### config.mk
export PLATFORM = asap7
export DESIGN_NAME = serial_word_receiver
export DESIGN_NICKNAME = d
export VERILOG_FILES = /design/src/rtl/serial_word_receiver.sv
export SDC_FILE = /design/constraint.sdc
export NUM_CORES = 1
export LEC_CHECK = 0
export BUFFER_PORTS_ARGS = -buffer_cell BUFx2_ASAP7_75t_R
export CAP_MARGIN = 15
export CORE_MARGIN = 1
export CORE_UTILIZATION = 54
export CORNER = TC
export CTS_CLUSTER_DIAMETER = 8
export DETAILED_ROUTE_END_ITERATION = 10
export MAX_ROUTING_LAYER = M5
export PLACE_DENSITY = 0.79
export SYNTH_ARGS = -nofsm -noshare
export SYNTH_HDL_FRONTEND = slang
export SYNTH_SLANG_ARGS = --single-unit
### constraint.sdc
# times in ps, capacitances in fF
create_clock -name clk -period 260 [get_ports clk]
set_clock_uncertainty 5 [all_clocks]
set_input_delay 13 -clock clk [delete_from_list [all_inputs] [get_ports clk]]
set_output_delay 13 -clock clk [all_outputs]
set_load 1 [all_outputs]
### src/rtl/serial_word_receiver.sv
// Bit-serial to parallel receiver with every control/data field held in three voted copies.
// Word visible one cycle after its last bit; held until out_ready, input arriving meanwhile is dropped and sets overrun.
module serial_word_receiver #(
    parameter int width = 64
) (
    input  logic             clk,
    input  logic             rst,
    input  logic             enable,
    input  logic             start,
    input  logic             bit_valid,
    input  logic             serial_in,
    input  logic             msb_first,
    input  logic             out_ready,
    output logic [width-1:0] parallel_out,
    output logic             out_valid,
    output logic             busy,
    output logic             overrun,
    output logic             frame_abort,
    output logic             tmr_mismatch
);
    localparam int cnt_w = $clog2(width);
    localparam logic [cnt_w-1:0] cnt_last = cnt_w'(width - 1);

    typedef enum logic [1:0] {
        IDLE = 2'd0,
        RECV = 2'd1,
        HOLD = 2'd2
    } state_t;

    logic [1:0]       state_c0, state_c1, state_c2, state_vb;
    logic [cnt_w-1:0] cnt_c0, cnt_c1, cnt_c2, cnt_v;
    logic [width-1:0] sreg_c0, sreg_c1, sreg_c2, sreg_v;
    logic             order_c0, order_c1, order_c2, order_v;
    state_t           state_v;
    logic             upset;

    assign state_vb = (state_c0 & state_c1) | (state_c0 & state_c2) | (state_c1 & state_c2);
    assign cnt_v    = (cnt_c0 & cnt_c1) | (cnt_c0 & cnt_c2) | (cnt_c1 & cnt_c2);
    assign sreg_v   = (sreg_c0 & sreg_c1) | (sreg_c0 & sreg_c2) | (sreg_c1 & sreg_c2);
    assign order_v  = (order_c0 & order_c1) | (order_c0 & order_c2) | (order_c1 & order_c2);
    assign state_v  = state_t'(state_vb);

    assign upset = (state_c0 != state_vb) | (state_c1 != state_vb) | (state_c2 != state_vb)
                 | (cnt_c0 != cnt_v) | (cnt_c1 != cnt_v) | (cnt_c2 != cnt_v)
                 | (sreg_c0 != sreg_v) | (sreg_c1 != sreg_v) | (sreg_c2 != sreg_v)
                 | (order_c0 != order_v) | (order_c1 != order_v) | (order_c2 != order_v);

    assign busy = (state_v == RECV);

    state_t           state_n;
    logic [cnt_w-1:0] cnt_n;
    logic [width-1:0] sreg_n, pout_n;
    logic             order_n, ovalid_n, ovr_n, abort_n, start_frame;

    always_comb begin
        state_n     = state_v;
        cnt_n       = cnt_v;
        sreg_n      = sreg_v;
        order_n     = order_v;
        pout_n      = parallel_out;
        ovalid_n    = out_valid;
        ovr_n       = overrun;
        abort_n     = 1'b0;
        start_frame = 1'b0;

        case (state_v)
            IDLE: start_frame = start;
            RECV: begin
                if (start) begin
                    start_frame = 1'b1;
                    abort_n     = 1'b1;
                end else if (bit_valid) begin
                    sreg_n = order_v ? {sreg_v[width-2:0], serial_in}
                                     : {serial_in, sreg_v[width-1:1]};
                    if (cnt_v == cnt_last) begin
                        pout_n   = sreg_n;
                        ovalid_n = 1'b1;
                        state_n  = HOLD;
                        cnt_n    = '0;
                    end else begin
                        cnt_n = cnt_v + cnt_w'(1);
                    end
                end
            end
            HOLD: begin
                if (out_valid && out_ready) begin
                    ovalid_n    = 1'b0;
                    state_n     = IDLE;
                    start_frame = start;
                end else if (start || bit_valid) begin
                    ovr_n = 1'b1;
                end
            end
            default: state_n = IDLE;
        endcase

        // A bit arriving with start is the first bit of the new frame.
        if (start_frame) begin
            state_n = RECV;
            order_n = msb_first;
            sreg_n  = '0;
            cnt_n   = '0;
            if (bit_valid) begin
                sreg_n = msb_first ? {{(width-1){1'b0}}, serial_in}
                                   : {serial_in, {(width-1){1'b0}}};
                cnt_n  = cnt_w'(1);
            end
        end

        // Frozen cycles still rewrite the copies from the vote, which scrubs upsets.
        if (!enable) begin
            state_n  = state_v;
            cnt_n    = cnt_v;
            sreg_n   = sreg_v;
            order_n  = order_v;
            pout_n   = parallel_out;
            ovalid_n = out_valid;
            ovr_n    = overrun;
            abort_n  = 1'b0;
        end
    end

    always_ff @(posedge clk) begin
        if (rst) begin
            state_c0     <= IDLE;
            state_c1     <= IDLE;
            state_c2     <= IDLE;
            cnt_c0       <= '0;
            cnt_c1       <= '0;
            cnt_c2       <= '0;
            sreg_c0      <= '0;
            sreg_c1      <= '0;
            sreg_c2      <= '0;
            order_c0     <= 1'b0;
            order_c1     <= 1'b0;
            order_c2     <= 1'b0;
            parallel_out <= '0;
            out_valid    <= 1'b0;
            overrun      <= 1'b0;
            frame_abort  <= 1'b0;
            tmr_mismatch <= 1'b0;
        end else begin
            state_c0     <= state_n;
            state_c1     <= state_n;
            state_c2     <= state_n;
            cnt_c0       <= cnt_n;
            cnt_c1       <= cnt_n;
            cnt_c2       <= cnt_n;
            sreg_c0      <= sreg_n;
            sreg_c1      <= sreg_n;
            sreg_c2      <= sreg_n;
            order_c0     <= order_n;
            order_c1     <= order_n;
            order_c2     <= order_n;
            parallel_out <= pout_n;
            out_valid    <= ovalid_n;
            overrun      <= ovr_n;
            frame_abort  <= abort_n;
            tmr_mismatch <= enable & upset;
        end
    end
endmodule

== After elaboration in Yosys (flattened, before gate mapping) ==
Cells that the tools add are included.

* Logic and storage cells: 81
* Bits in writable memories: 0
* Bits in latches: 0
* Memory bits (read-only): 0
* Memories kept: 0
* Output and inout port bits: 69
* Flip-flop bits (word level): 141
* Input bits: 8

* Shift operators: 0
* Bitwise operators: 20
* Div/mod/pow operators: 0
* Magnitude comparators: 0
* Mux-type cells: 32
* Add/sub/neg operators: 1
* Multiply operators: 0
* Reductions and logical operators: 9
* Equal/unequal tests: 10

{| class="wikitable"
|+ Operator list
! cell !! number
|-
| $mux W64 || 8
|-
| $or A64 B64 Y64 || 2
|-
| $and A64 B64 Y64 || 1
|-
| $ne A64 B64 Y1 || 1
|-
| $mux W6 || 6
|-
| $mux W2 || 6
|-
| $or A6 B6 Y6 || 2
|-
| $mux W1 || 9
|-
| $add A6 B1 Y6 const B || 1
|-
| $and A6 B6 Y6 || 1
|-
| $eq A6 B6 Y1 const B || 1
|-
| $ne A2 B2 Y1 const B || 3
|-
| $ne A6 B6 Y1 || 1
|-
| $or A1 B1 Y1 || 6
|-
| $pmux W2 S3 || 1
|-
| $reduce_and A6 Y1 || 1
|-
| $reduce_and A5 Y1 || 1
|-
| $not A1 Y1 || 4
|-
| $or A2 B2 Y2 || 2
|-
| $reduce_and A4 Y1 || 1
|-
| $pmux W1 S3 || 1
|-
| $reduce_or A3 Y1 || 1
|-
| $and A2 B2 Y2 || 1
|-
| $eq A2 B1 Y1 const B || 1
|-
| 10 further kinds || 10
|}

== Depth between registers and ports, before layout ==
Gate-level depths: netlist of run 1.

* Depth in word-level cells: 11
* Gate-level depth with buffers: 8
* Gate-level depth less buffers: 4

== Worst setup path before layout of run 1 ==
OpenSTA, ideal clock, no wires.

* Path type: register -> register
* From: reg cnt_c2[0]
* To: reg parallel_out[21]
* Stages on the path, launching flop included: 7
* Period minus slack after synthesis: 275.4 ps
* Path buffers: 2
* Required time: 233.6 ps
* Arrival: 249.0 ps
* Setup time: 21.4 ps
* Slack: -15.4 ps
* Cells stage by stage: DFFHQNx1 > OR4x2 > NOR3x2 > NAND2x1 > BUFx3 > BUFx6f > OAI22x1

* Longest elaborated chain between the ends: 5

{| class="wikitable"
|+ RTL lines
! element !! RTL line !! source
|-
| start, declared || 31 || <nowiki>logic [cnt_w-1:0] cnt_c0, cnt_c1, cnt_c2, cnt_v;</nowiki>
|-
| start signal, assigned || 148 || <nowiki>cnt_c2 <= cnt_n;</nowiki>
|-
| $and A6 B6 Y6 (*) || 38 || <nowiki>assign cnt_v = (cnt_c0 & cnt_c1) | (cnt_c0 & cnt_c2) | (cnt_c1 & cnt_c2);</nowiki>
|-
| $or A6 B6 Y6 || 38 ||
|-
| $or A6 B6 Y6 (*) || 38 ||
|-
| $eq A6 B6 Y1 (*) || 75 || <nowiki>if (cnt_v == cnt_last) begin</nowiki>
|-
| $reduce_and A5 Y1 (no line) (*) || -- ||
|-
| end signal, assigned || 155 || <nowiki>parallel_out <= pout_n;</nowiki>
|-
| end, declared || 14 || <nowiki>output logic [width-1:0] parallel_out,</nowiki>
|}

Mark *: on every way between the ends. The rest lies on a longest branch, timed or not.
A chain may end at the register's enable or synchronous reset.

== Worst setup path in the final report of run 1 ==
* From: reg state_c2[0]
* To: reg parallel_out[21]

* Longest elaborated chain between the ends: 5

{| class="wikitable"
|+ RTL lines
! element !! RTL line !! source
|-
| start, declared || 30 || <nowiki>logic [1:0] state_c0, state_c1, state_c2, state_vb;</nowiki>
|-
| start signal, assigned || 145 || <nowiki>state_c2 <= state_n;</nowiki>
|-
| $and A2 B2 Y2 (*) || 37 || <nowiki>assign state_vb = (state_c0 & state_c1) | (state_c0 & state_c2) | (state_c1 & state_c2);</nowiki>
|-
| $or A2 B2 Y2 || 37 ||
|-
| $or A2 B2 Y2 (*) || 37 ||
|-
| $eq A2 B1 Y1 (*) || 66 || <nowiki>case (state_v)</nowiki>
|-
| $reduce_and A5 Y1 (no line) (*) || -- ||
|}

Marked as above.

==> results of run 1 <==
[worst max-delay path: cells and delay by family (launching register included)]
kind / cells / cell delay, ps
simple gates: 2 / 89
buf+inv: 2 / 61
compound gates: 1 / 15
flops: 1 / 58
[logic make-up after synthesis]
kind of cell,after synthesis,synth area share (%)
compound gates,233,27.9
simple gates,224,20.7
buf+inv,142,9.27
flops,140,42.1
other cells,1,0.0451
[routing by layer]
layer / track usage, % / up-vias
M2: 21.1 / 3575
M4: 2.98 / 56
M1: - / 2677
M7: - / -
M5: 2.52 / 0
M3: 18.5 / 356
M6: - / 0
[sequential cells by signal (all words and copies together), names as in the netlist]
register and count:
state_c2 2, order_c2 1, overrun 1, cnt_c2 6
sreg_c2 64, parallel_out 64, out_valid 1, frame_abort 1
[synth_stat cells, drive strengths merged]
| cell type | instances | share of area [%] |
|---|---|---|
| AND5 | 1 | 0.12 |
| OR3 | 66 | 6.0 |
| AND3 | 2 | 0.18 |
| AO21 | 74 | 6.7 |
| OAI21 | 4 | 0.48 |
| OR4 | 3 | 0.33 |
| AOI211 | 5 | 0.90 |
| OAI22 | 59 | 8.9 |
| BUF | 65 | 5.8 |
| DFFHQN | 140 | 42 |
| TIELO | 1 | 0.045 |
| NAND2 | 7 | 0.63 |
| OA211 | 6 | 0.72 |
| NOR3 | 2 | 0.47 |
| OA33 | 1 | 0.15 |
| INV | 77 | 3.5 |
| AOI21 | 67 | 8.1 |
| NOR2 | 10 | 0.90 |
| AO32 | 4 | 0.48 |
| OA31 | 2 | 0.45 |
| OR2 | 58 | 5.2 |
| AND4 | 6 | 0.65 |
| AND2 | 69 | 6.2 |
| OA21 | 11 | 1.2 |
[what timing repair did]
action | 4_1_cts | 5_1_grt
endpoints found under the setup margin | 1 | 54
resized for setup | 0 | 11
endpoints found under the hold margin | 24 | 0
setup buffers | 2 | 3
pin swaps | 0 | 3
hold buffers | 23 | 0
[power groups by stage]
stage	clock (mW)	sequential (mW)	combinational (mW)
2_1_floorplan	0	0.667	0.101
3_3_place_gp	0	0.667	0.107
3_5_place_dp	0	0.667	0.109
4_1_cts	0.643	0.647	0.115
5_1_grt	0.663	0.645	0.121
6_report	0.637	0.646	0.117
[final timing paths]
kind	from	end	depth (start not counted)
min	start	frame_abort$_SDFF_PP0_	5
min reg2reg	parallel_out[24]$_SDFFE_PP0P_	parallel_out[24]$_SDFFE_PP0P_	1
max	state_c2[0]$_SDFFE_PP0P_	parallel_out[21]$_SDFFE_PP0P_	5
max reg2reg	state_c2[0]$_SDFFE_PP0P_	parallel_out[21]$_SDFFE_PP0P_	5
[layout by cell type, fill, tap and decap left out, types with 3 or more instances in the layout]
cell / count
BUFx2: 98
BUFx6f: 9
BUFx10: 19
NAND2x1: 7
AOI21x1: 67
OR3x1: 66
OR2x2: 58
AO32x1: 3
OAI21x1: 4
OA21x2: 11
AND4x1: 5
INVx1: 76
DFFHQNx1: 139
AO21x1: 73
OA211x2: 6
NOR2x1: 10
BUFx3: 29
OAI22x1: 59
INVx3: 5
AOI211x1: 5
AND2x2: 69
BUFx4f: 5
[cell type report]
cell class	instances	share of cell area, %
clock buffer	25	4.27
clock inverter	7	0.511
inverter	77	3.04
multi-input combinational	457	42.6
sequential	140	36.7
tap	98	2.57
tie	1	0.0393
timing repair buffer	138	10.3
[metrics by stage]
step | setup TNS, ps | utilization (%)
2_1_floorplan | -285 | -
3_3_place_gp | 0 | 58.6
3_5_place_dp | 0 | 58.6
4_1_cts | 0 | 62.7
5_1_grt | -6.61 | 63.1
6_report | 0 | 63.1
==> results.py, run 1 <==
metrics = {
    "detailed_routing": {
        "viasPerCell": 7.07,
        "route.m3.wl_um": 890,
        "highest_layer": "M5",
        "finalWirelength_um": 1790,
        "drt_pass1_iterations": 4,
        "wl_per_cell_um": 1.90,
        "drtIter0Drc": 141,
        "drc_errors": 0,
        "m4_length_um": 132,
        "m2_length_um": 719,
        "vias": 6664,
        "drtAntennaViolNets": 0,
    },
    "timing": {
        "hold_violations": 0,
        "worst_slack_ps": 0.519,
        "tightest_slew_ps": 103,
        "slew_violations": 0,
        "hold_ws_ps": 10.1,
        "rsz0062_at_grt": "yes",
        "final-setup-viol-count": 0,
        "slew_headroom_pct": 67.7,
        "fmax_mhz": 3850,
        "min_period_over_period_pct": 99.8,
        "fin_crit_ps": 259,
    },
    "die": {
        "pin_count": 77,
        "core_region_area_um2": 176,
        "placementRows": 49,
        "die_area_um2": 237,
        "initial_core_util_pct": 55.0,
        "fp.dieH_um": 15.4,
        "die_w_um": 15.4,
    },
    "synthesis": {
        "postSynthRegisterBits": 140,
        "synth_area_per_cell_um2": 0.131,
        "syn_nets": 748,
        "syn_area_um2": 97.0,
        "synthesis.yosys.warnings": 1,
        "synth.distinct_cells": 31,
        "yosysSeqAreaShare_pct": 42.1,
        "netlist_instances": 740,
    },
    "setup_path": {
        "crit_arrival_ps": 317,
        "required_ps": 318,
        "crit_fanout": 22,
        "slowest_delay_ps": 58,
        "worstSetupPathType": "reg2reg",
        "reg2reg_slack_ps": 0.5,
        "worstPathCellList": "BUFx3 -> OR4x1 -> BUFx6f -> OR2x2 -> OAI22x1",
        "endpoint_kind": "register",
        "crit_path_top_delay_cell": "DFFHQNx1",
        "crit_path_start_kind": "register",
    },
    "clock_tree": {
        "cts-root-buf": "BUFx4",
        "clk_pin_slew_worst_paths_ps": 15,
        "cts_tree": "done",
        "cts-htree-levels": 4,
        "cts_buffers": 17,
        "cts.path.max_buffers": 2,
        "clock_sinks": 140,
        "worstSkewPairLatency_ps": 84,
    },
    "cells_and_area": {
        "drive_gt1_share_pct": 38.5,
        "multi_input_area_um2": 47.4,
        "design_area_um2": 111,
        "fillCellCount": 824,
        "num-nets-final": 840,
        "final_cells": 943,
        "regArea_um2": 40.8,
        "area_growth_pct": 14.7,
        "n_antenna_cell": 0,
    },
    "power": {
        "seqPwrFrac_pct": 46.2,
        "vdd_ir_drop_max_uv": 6590,
        "intPower_mw": 1.08,
        "power.leakage_nw": 110,
        "finalPower_mw": 1.40,
        "p_sw_share_pct": 22.9,
        "p_per_area_mw_per_mm2": 12600,
        "clkPwrFrac_pct": 45.5,
        "p_sw_mw": 0.320,
        "combPwrFrac_pct": 8.3,
    },
    "placed_design": {
        "post_dp_cell_area_um2": 103,
        "place_congestion": 0.588,
        "place_ws_ps": 4.75,
        "port_buffers": 75,
        "dpl.hpwl_um": 1200,
        "post-place-cells": 883,
    },
    "job": {
        "drv_cap": 0,
    },
    "global_route": {
        "grt_pass1_wl_um": 2970,
        "grt_max_degree": 43,
        "grt_usage_pct": 12.0,
        "grt_pass1_vias": 6428,
        "grt-ovfl-total": 0,
    },
    "run_status": {
        "outcome": "complete, no violations",
    },
    "hold_path": {
        "min_path_type": "in2reg",
    },
}
(Power assumes the default switching activity.)
==> inputs of run 2 (changes only) <==
Settings changed: BUFFER_PORTS_ARGS -buffer_cell BUFx2_ASAP7_75t_R to default, CORE_UTILIZATION 54 to 55, DONT_BUFFER_PORTS from default to 1, PLACE_DENSITY 0.79 to 0.76.
==> run 2 against run 1 <==
  * Count of clock-buffer cells in the layout grew 2
  * Combinational power is essentially flat
  * Register-to-register slack is essentially flat
  * First-iteration DRC count grew 28%
  * Critical path depth is the same
  * Total power shrank 2.3%
  * Via count shrank 2.9%
  * Fmax grew 0.32%
  * Worst hold slack lost 6.9 ps
  * Critical path type unchanged
  * Critical endpoint is now parallel_out[20]$_SDFFE_PP0P_
  * Largest power group unchanged
==> results.py, run 2 (synthesis gave the netlist of run 1 again) <==
metrics = {
    "clock_tree": {
        "clk_pin_slew_worst_paths_ps": 15,
        "cts_buffers": 17,
        "cts.path.max_buffers": 2,
        "cts-root-buf": "BUFx4",
        "clock_sinks": 140,
        "cts_tree": "done",
        "cts-htree-levels": 4,
        "worstSkewPairLatency_ps": 85,
    },
    "power": {
        "vdd_ir_drop_max_uv": 4060,
        "power.leakage_nw": 100,
        "p_per_area_mw_per_mm2": 12900,
    },
    "detailed_routing": {
        "viasPerCell": 7.45,
        "drtAntennaViolNets": 0,
        "wl_per_cell_um": 2.02,
        "vias": 6474,
        "finalWirelength_um": 1760,
        "drc_errors": 0,
        "drtIter0Drc": 181,
        "drt_pass1_iterations": 6,
    },
    "hold_path": {
        "hp-start": "out_ready",
        "hold_end": "state_c2[1]$_SDFFE_PP0P_",
        "whs_path_depth": 6,
        "min_path_type": "in2reg",
    },
    "placed_design": {
        "place_ws_ps": -1.96,
        "place_congestion": 0.571,
        "dpl.hpwl_um": 1160,
        "port_buffers": 0,
    },
    "cells_and_area": {
        "reg_top3": "parallel_out: 64 flops, sreg_c2: 64 flops, cnt_c2: 6 flops",
        "n_antenna_cell": 0,
        "final_common_cell": "DFFHQNx1",
        "final_cell_mix": "139 x DFFHQNx1, 76 x INVx1, 73 x AO21x1",
        "num-nets-final": 769,
        "area_growth_pct": 8.88,
        "drive_gt1_share_pct": 32.7,
        "fin_util_pct": 61.6,
        "fillCellCount": 866,
    },
    "global_route": {
        "grt-ovfl-total": 0,
        "grt_max_degree": 47,
        "grt_pass1_vias": 6243,
        "grt_pass1_wl_um": 2880,
        "grt_usage_pct": 12.3,
    },
    "setup_path": {
        "required_ps": 329,
        "r2r-start": "cnt_c2[2]$_SDFFE_PP0P_",
        "endpoint_kind": "register",
        "crit_fanout": 20,
        "r2r-end": "parallel_out[20]$_SDFFE_PP0P_",
        "crit_arrival_ps": 327,
        "reg2reg_depth": 5,
        "worstSetupPathType": "reg2reg",
        "reg2reg_slack_ps": 1,
        "cp-startpoint": "cnt_c2[2]$_SDFFE_PP0P_",
        "crit_path_start_kind": "register",
    },
    "timing": {
        "worst_slack_ps": 1.34,
        "hold_ws_ps": 3.19,
        "final-setup-viol-count": 0,
        "fin_crit_ps": 259,
        "fmax_mhz": 3870,
        "tightest_slew_ps": 100,
        "tns_ps": 0,
        "hold_violations": 0,
        "slew_violations": 0,
        "slew_headroom_pct": 68.6,
        "min_period_over_period_pct": 99.5,
    },
    "die": {
        "fp.dieH_um": 15.3,
        "die_area_um2": 234,
        "core_region_area_um2": 171,
        "placementRows": 48,
        "die_w_um": 15.3,
        "initial_core_util_pct": 56.6,
        "pin_count": 77,
    },
    "job": {
        "drv_cap": 0,
    },
    "run_status": {
        "outcome": "complete, no violations",
    },
}
## run 2: worst max path at each step
stage	endpoint	slack (ps)	cells past startpoint
after floorplan	parallel_out[21]$_SDFFE_PP0P_	-10	6
after global placement	parallel_out[4]$_SDFFE_PP0P_	2	5
after detailed placement	parallel_out[56]$_SDFFE_PP0P_	-2	5
after CTS	parallel_out[18]$_SDFFE_PP0P_	7	5
after global routing	parallel_out[18]$_SDFFE_PP0P_	-1	5
final	parallel_out[20]$_SDFFE_PP0P_	1	5
## run 2: power breakdown
| group | switching [mW] | internal (mW) | total, mW |
|---|---|---|---|
| Sequential | 0.00236 | 0.645 | 0.647 |
| Clock | 0.244 | 0.361 | 0.605 |
| Combinational | 0.0619 | 0.0531 | 0.115 |
## run 2: repair_timing
item,CTS,global route
hold endpoints to repair,139,0
setup buffers,1,3
pin swaps,0,2
setup endpoints to repair,52,33
hold buffers,31,0
## run 2: routing by layer
layer | up-vias | global-route usage [%] | wire length, um
M7 | - | - | 0
M6 | 0 | - | 0
M5 | 0 | 2.47 | 50
M4 | 59 | 3.14 | 163
M3 | 353 | 18.5 | 844
M2 | 3528 | 21.8 | 699
M1 | 2534 | - | -
## run 2: critical path, stage by stage (launching register included)
cell and delay [ps]:
DFFHQNx1 55, OR4x2 60, NOR3x2 25, AO21x2 34, BUFx10 30, OAI22x1 20
## run 2: area by class of cell
type                       instances  area [um^2]  area share [%]
multi-input combinational        457         47.3            44.7
sequential                       140         40.8            38.7
timing repair buffer              67         6.37            6.03
clock buffer                      27         4.67            4.42
inverter                          77         3.38            3.20
tap                               96         2.80            2.65
clock inverter                     4        0.292           0.276
tie                                1       0.0437          0.0414
## run 2: through the flow
step                cells  power (mW)  cell area [um^2]
floorplan             740       0.767              97.1
global placement      803       0.760              97.6
detailed placement    803       0.761              97.6
CTS                   866        1.37               105
global route          869        1.40               106
finish                869        1.37               106
==> inputs of run 3 (changes only) <==
Settings changed: PLACE_DENSITY 0.76 to 0.73.
Clock period 260 ps to 270 ps, I/O delays scaled along.
==> run 3 against run 2 <==
  * Fmax down 2.2%
  * Sequential share of layout area down 0.57 points
  * Via count up 0.22%
  * Die area unchanged
  * Register-to-register slack better by 4 ps
  * Combinational power about the same
  * First-iteration DRC count up 12%
  * Critical endpoint is now sreg_c2[62]$_SDFFE_PP0P_
  * Largest cell class unchanged
==> results.py, run 3 (synthesis gave the netlist of run 1 again) <==
metrics = {
    "run_status": {
        "outcome": "complete, no violations",
    },
    "setup_path": {
        "crit_arrival_ps": 326,
        "crit_path_start_kind": "register",
        "cp-startpoint": "state_c2[0]$_SDFFE_PP0P_",
        "worstSetupPathType": "reg2reg",
        "worstPathCellList": "INVx1 -> AO32x2 -> BUFx3 -> OR3x1 -> AOI21x1",
        "r2r-start": "state_c2[0]$_SDFFE_PP0P_",
        "crit_path_top_delay_cell": "DFFHQNx2",
        "crit_buf_inv": 2,
        "crit_fanout": 23,
        "crit_family": "flip-flops",
        "required_ps": 331,
        "slowest_delay_ps": 69,
        "endpoint_kind": "register",
    },
    "timing": {
        "hold_violations": 0,
        "slew_violations": 0,
        "slew_headroom_pct": 69.5,
        "fin_crit_ps": 265,
        "tightest_slew_ps": 97.5,
        "final-setup-viol-count": 0,
        "min_period_over_period_pct": 98.0,
        "tns_ps": 0,
        "fmax_mhz": 3780,
    },
    "die": {
        "fp.dieH_um": 15.3,
        "core_region_area_um2": 171,
        "pin_count": 77,
        "placementRows": 48,
        "die_area_um2": 234,
        "initial_core_util_pct": 56.6,
        "die_w_um": 15.3,
    },
    "clock_tree": {
        "clk_pin_slew_worst_paths_ps": 15,
        "cts_buffers": 17,
        "cts-htree-levels": 4,
        "cts_tree": "done",
        "cts.path.max_buffers": 2,
        "cts-root-buf": "BUFx4",
        "worstSkewPairLatency_ps": 85,
        "clock_sinks": 140,
    },
    "detailed_routing": {
        "viasPerCell": 7.44,
        "drc_errors": 0,
        "finalWirelength_um": 1830,
        "drtAntennaViolNets": 0,
        "drt_pass1_iterations": 4,
        "wl_per_cell_um": 2.09,
        "vias": 6488,
        "drtIter0Drc": 203,
    },
    "power": {
        "power.leakage_nw": 102,
        "vdd_ir_drop_max_uv": 5430,
        "p_per_area_mw_per_mm2": 13700,
        "finalPower_mw": 1.47,
    },
    "cells_and_area": {
        "design_area_um2": 107,
        "area_growth_pct": 10.6,
        "final_cell_mix": "138 x DFFHQNx1, 76 x INVx1, 73 x AO21x1",
        "n_antenna_cell": 0,
        "num-nets-final": 771,
        "drive_gt1_share_pct": 33.0,
        "fin_util_pct": 62.6,
        "final_common_cell": "DFFHQNx1",
        "reg_top3": "parallel_out: 64 flops, sreg_c2: 64 flops, cnt_c2: 6 flops",
    },
    "global_route": {
        "grt_pass1_vias": 6116,
        "grt_pass1_wl_um": 2950,
        "grt_max_degree": 51,
        "grt-ovfl-total": 0,
        "grt_usage_pct": 12.8,
    },
    "hold_path": {
        "min_path_type": "in2reg",
        "hp-start": "out_ready",
    },
    "placed_design": {
        "port_buffers": 0,
        "post_dp_cell_area_um2": 97.7,
        "place_congestion": 0.606,
        "dpl.hpwl_um": 1170,
    },
    "job": {
        "drv_cap": 0,
    },
}
[run 3: cell count changes in the layout (fill, tap and decap cells not counted)]
cell,delta
BUFx3,-1
NAND2x1,+1
BUFx4f,-4
INVx3,-2
NAND2x2,-1
BUFx10,+1
CKINVDCx5p33,+1
DFFHQNx1,-1
BUFx6f,+1
DFFHQNx2,+1
BUFx24,+3
INVx6,+1
INVx5,+2
BUFx2,+1
[run 3: cell type report]
| class | count | area, um^2 |
|---|---|---|
| tap | 96 | 2.80 |
| multi-input combinational | 457 | 47.2 |
| fill | 830 | 64.2 |
| inverter | 77 | 3.38 |
| timing repair buffer | 69 | 6.31 |
| sequential | 140 | 40.9 |
| clock buffer | 26 | 5.90 |
| tie | 1 | 0.0437 |
| clock inverter | 6 | 0.787 |
[run 3: report_power, final]
part	switching, mW	internal (mW)
clock network	0.260	0.474
registers	0.00235	0.620
logic	0.0605	0.0517
[run 3: worst paths after layout]
path	endpoint	slack, ps	cells past startpoint
setup / recovery	sreg_c2[62]$_SDFFE_PP0P_	5	5
hold / removal	cnt_c2[1]$_SDFFE_PP0P_	5	3
setup reg to reg	sreg_c2[62]$_SDFFE_PP0P_	5	5
hold reg to reg	parallel_out[21]$_SDFFE_PP0P_	47	1
[run 3: routing by layer]
| metal | wire length, um | vias to the layer above | global-route usage (%) |
|---|---|---|---|
| M7 | 0 | - | - |
| M6 | 0 | 0 | - |
| M5 | 45 | 0 | 2.45 |
| M4 | 159 | 64 | 3.83 |
| M3 | 886 | 339 | 19.1 |
| M2 | 735 | 3546 | 22.6 |
| M1 | - | 2539 | - |
[run 3: stage by stage]
step | setup slack [ps] | instances | hold slack, ps
2_1_floorplan | -0.109 | 740 | 11.3
5_1_grt | -1.01 | 872 | 2.05
6_report | 5.41 | 872 | 4.73
4_1_cts | 5.48 | 866 | 0.579
3_5_place_dp | 6.31 | 804 | 10.4
3_3_place_gp | 8.80 | 804 | 12.3
[run 3: tightest hold or removal path: stages]
cell	delay [ps]
AND5x1	36
OAI22x1	18
AO32x1	23
[run 3: timing repair]
action	in CTS	in global routing
setup buffers	0	1
hold buffers	30	5
endpoints found under the hold margin	139	3
setup endpoints to repair	0	67
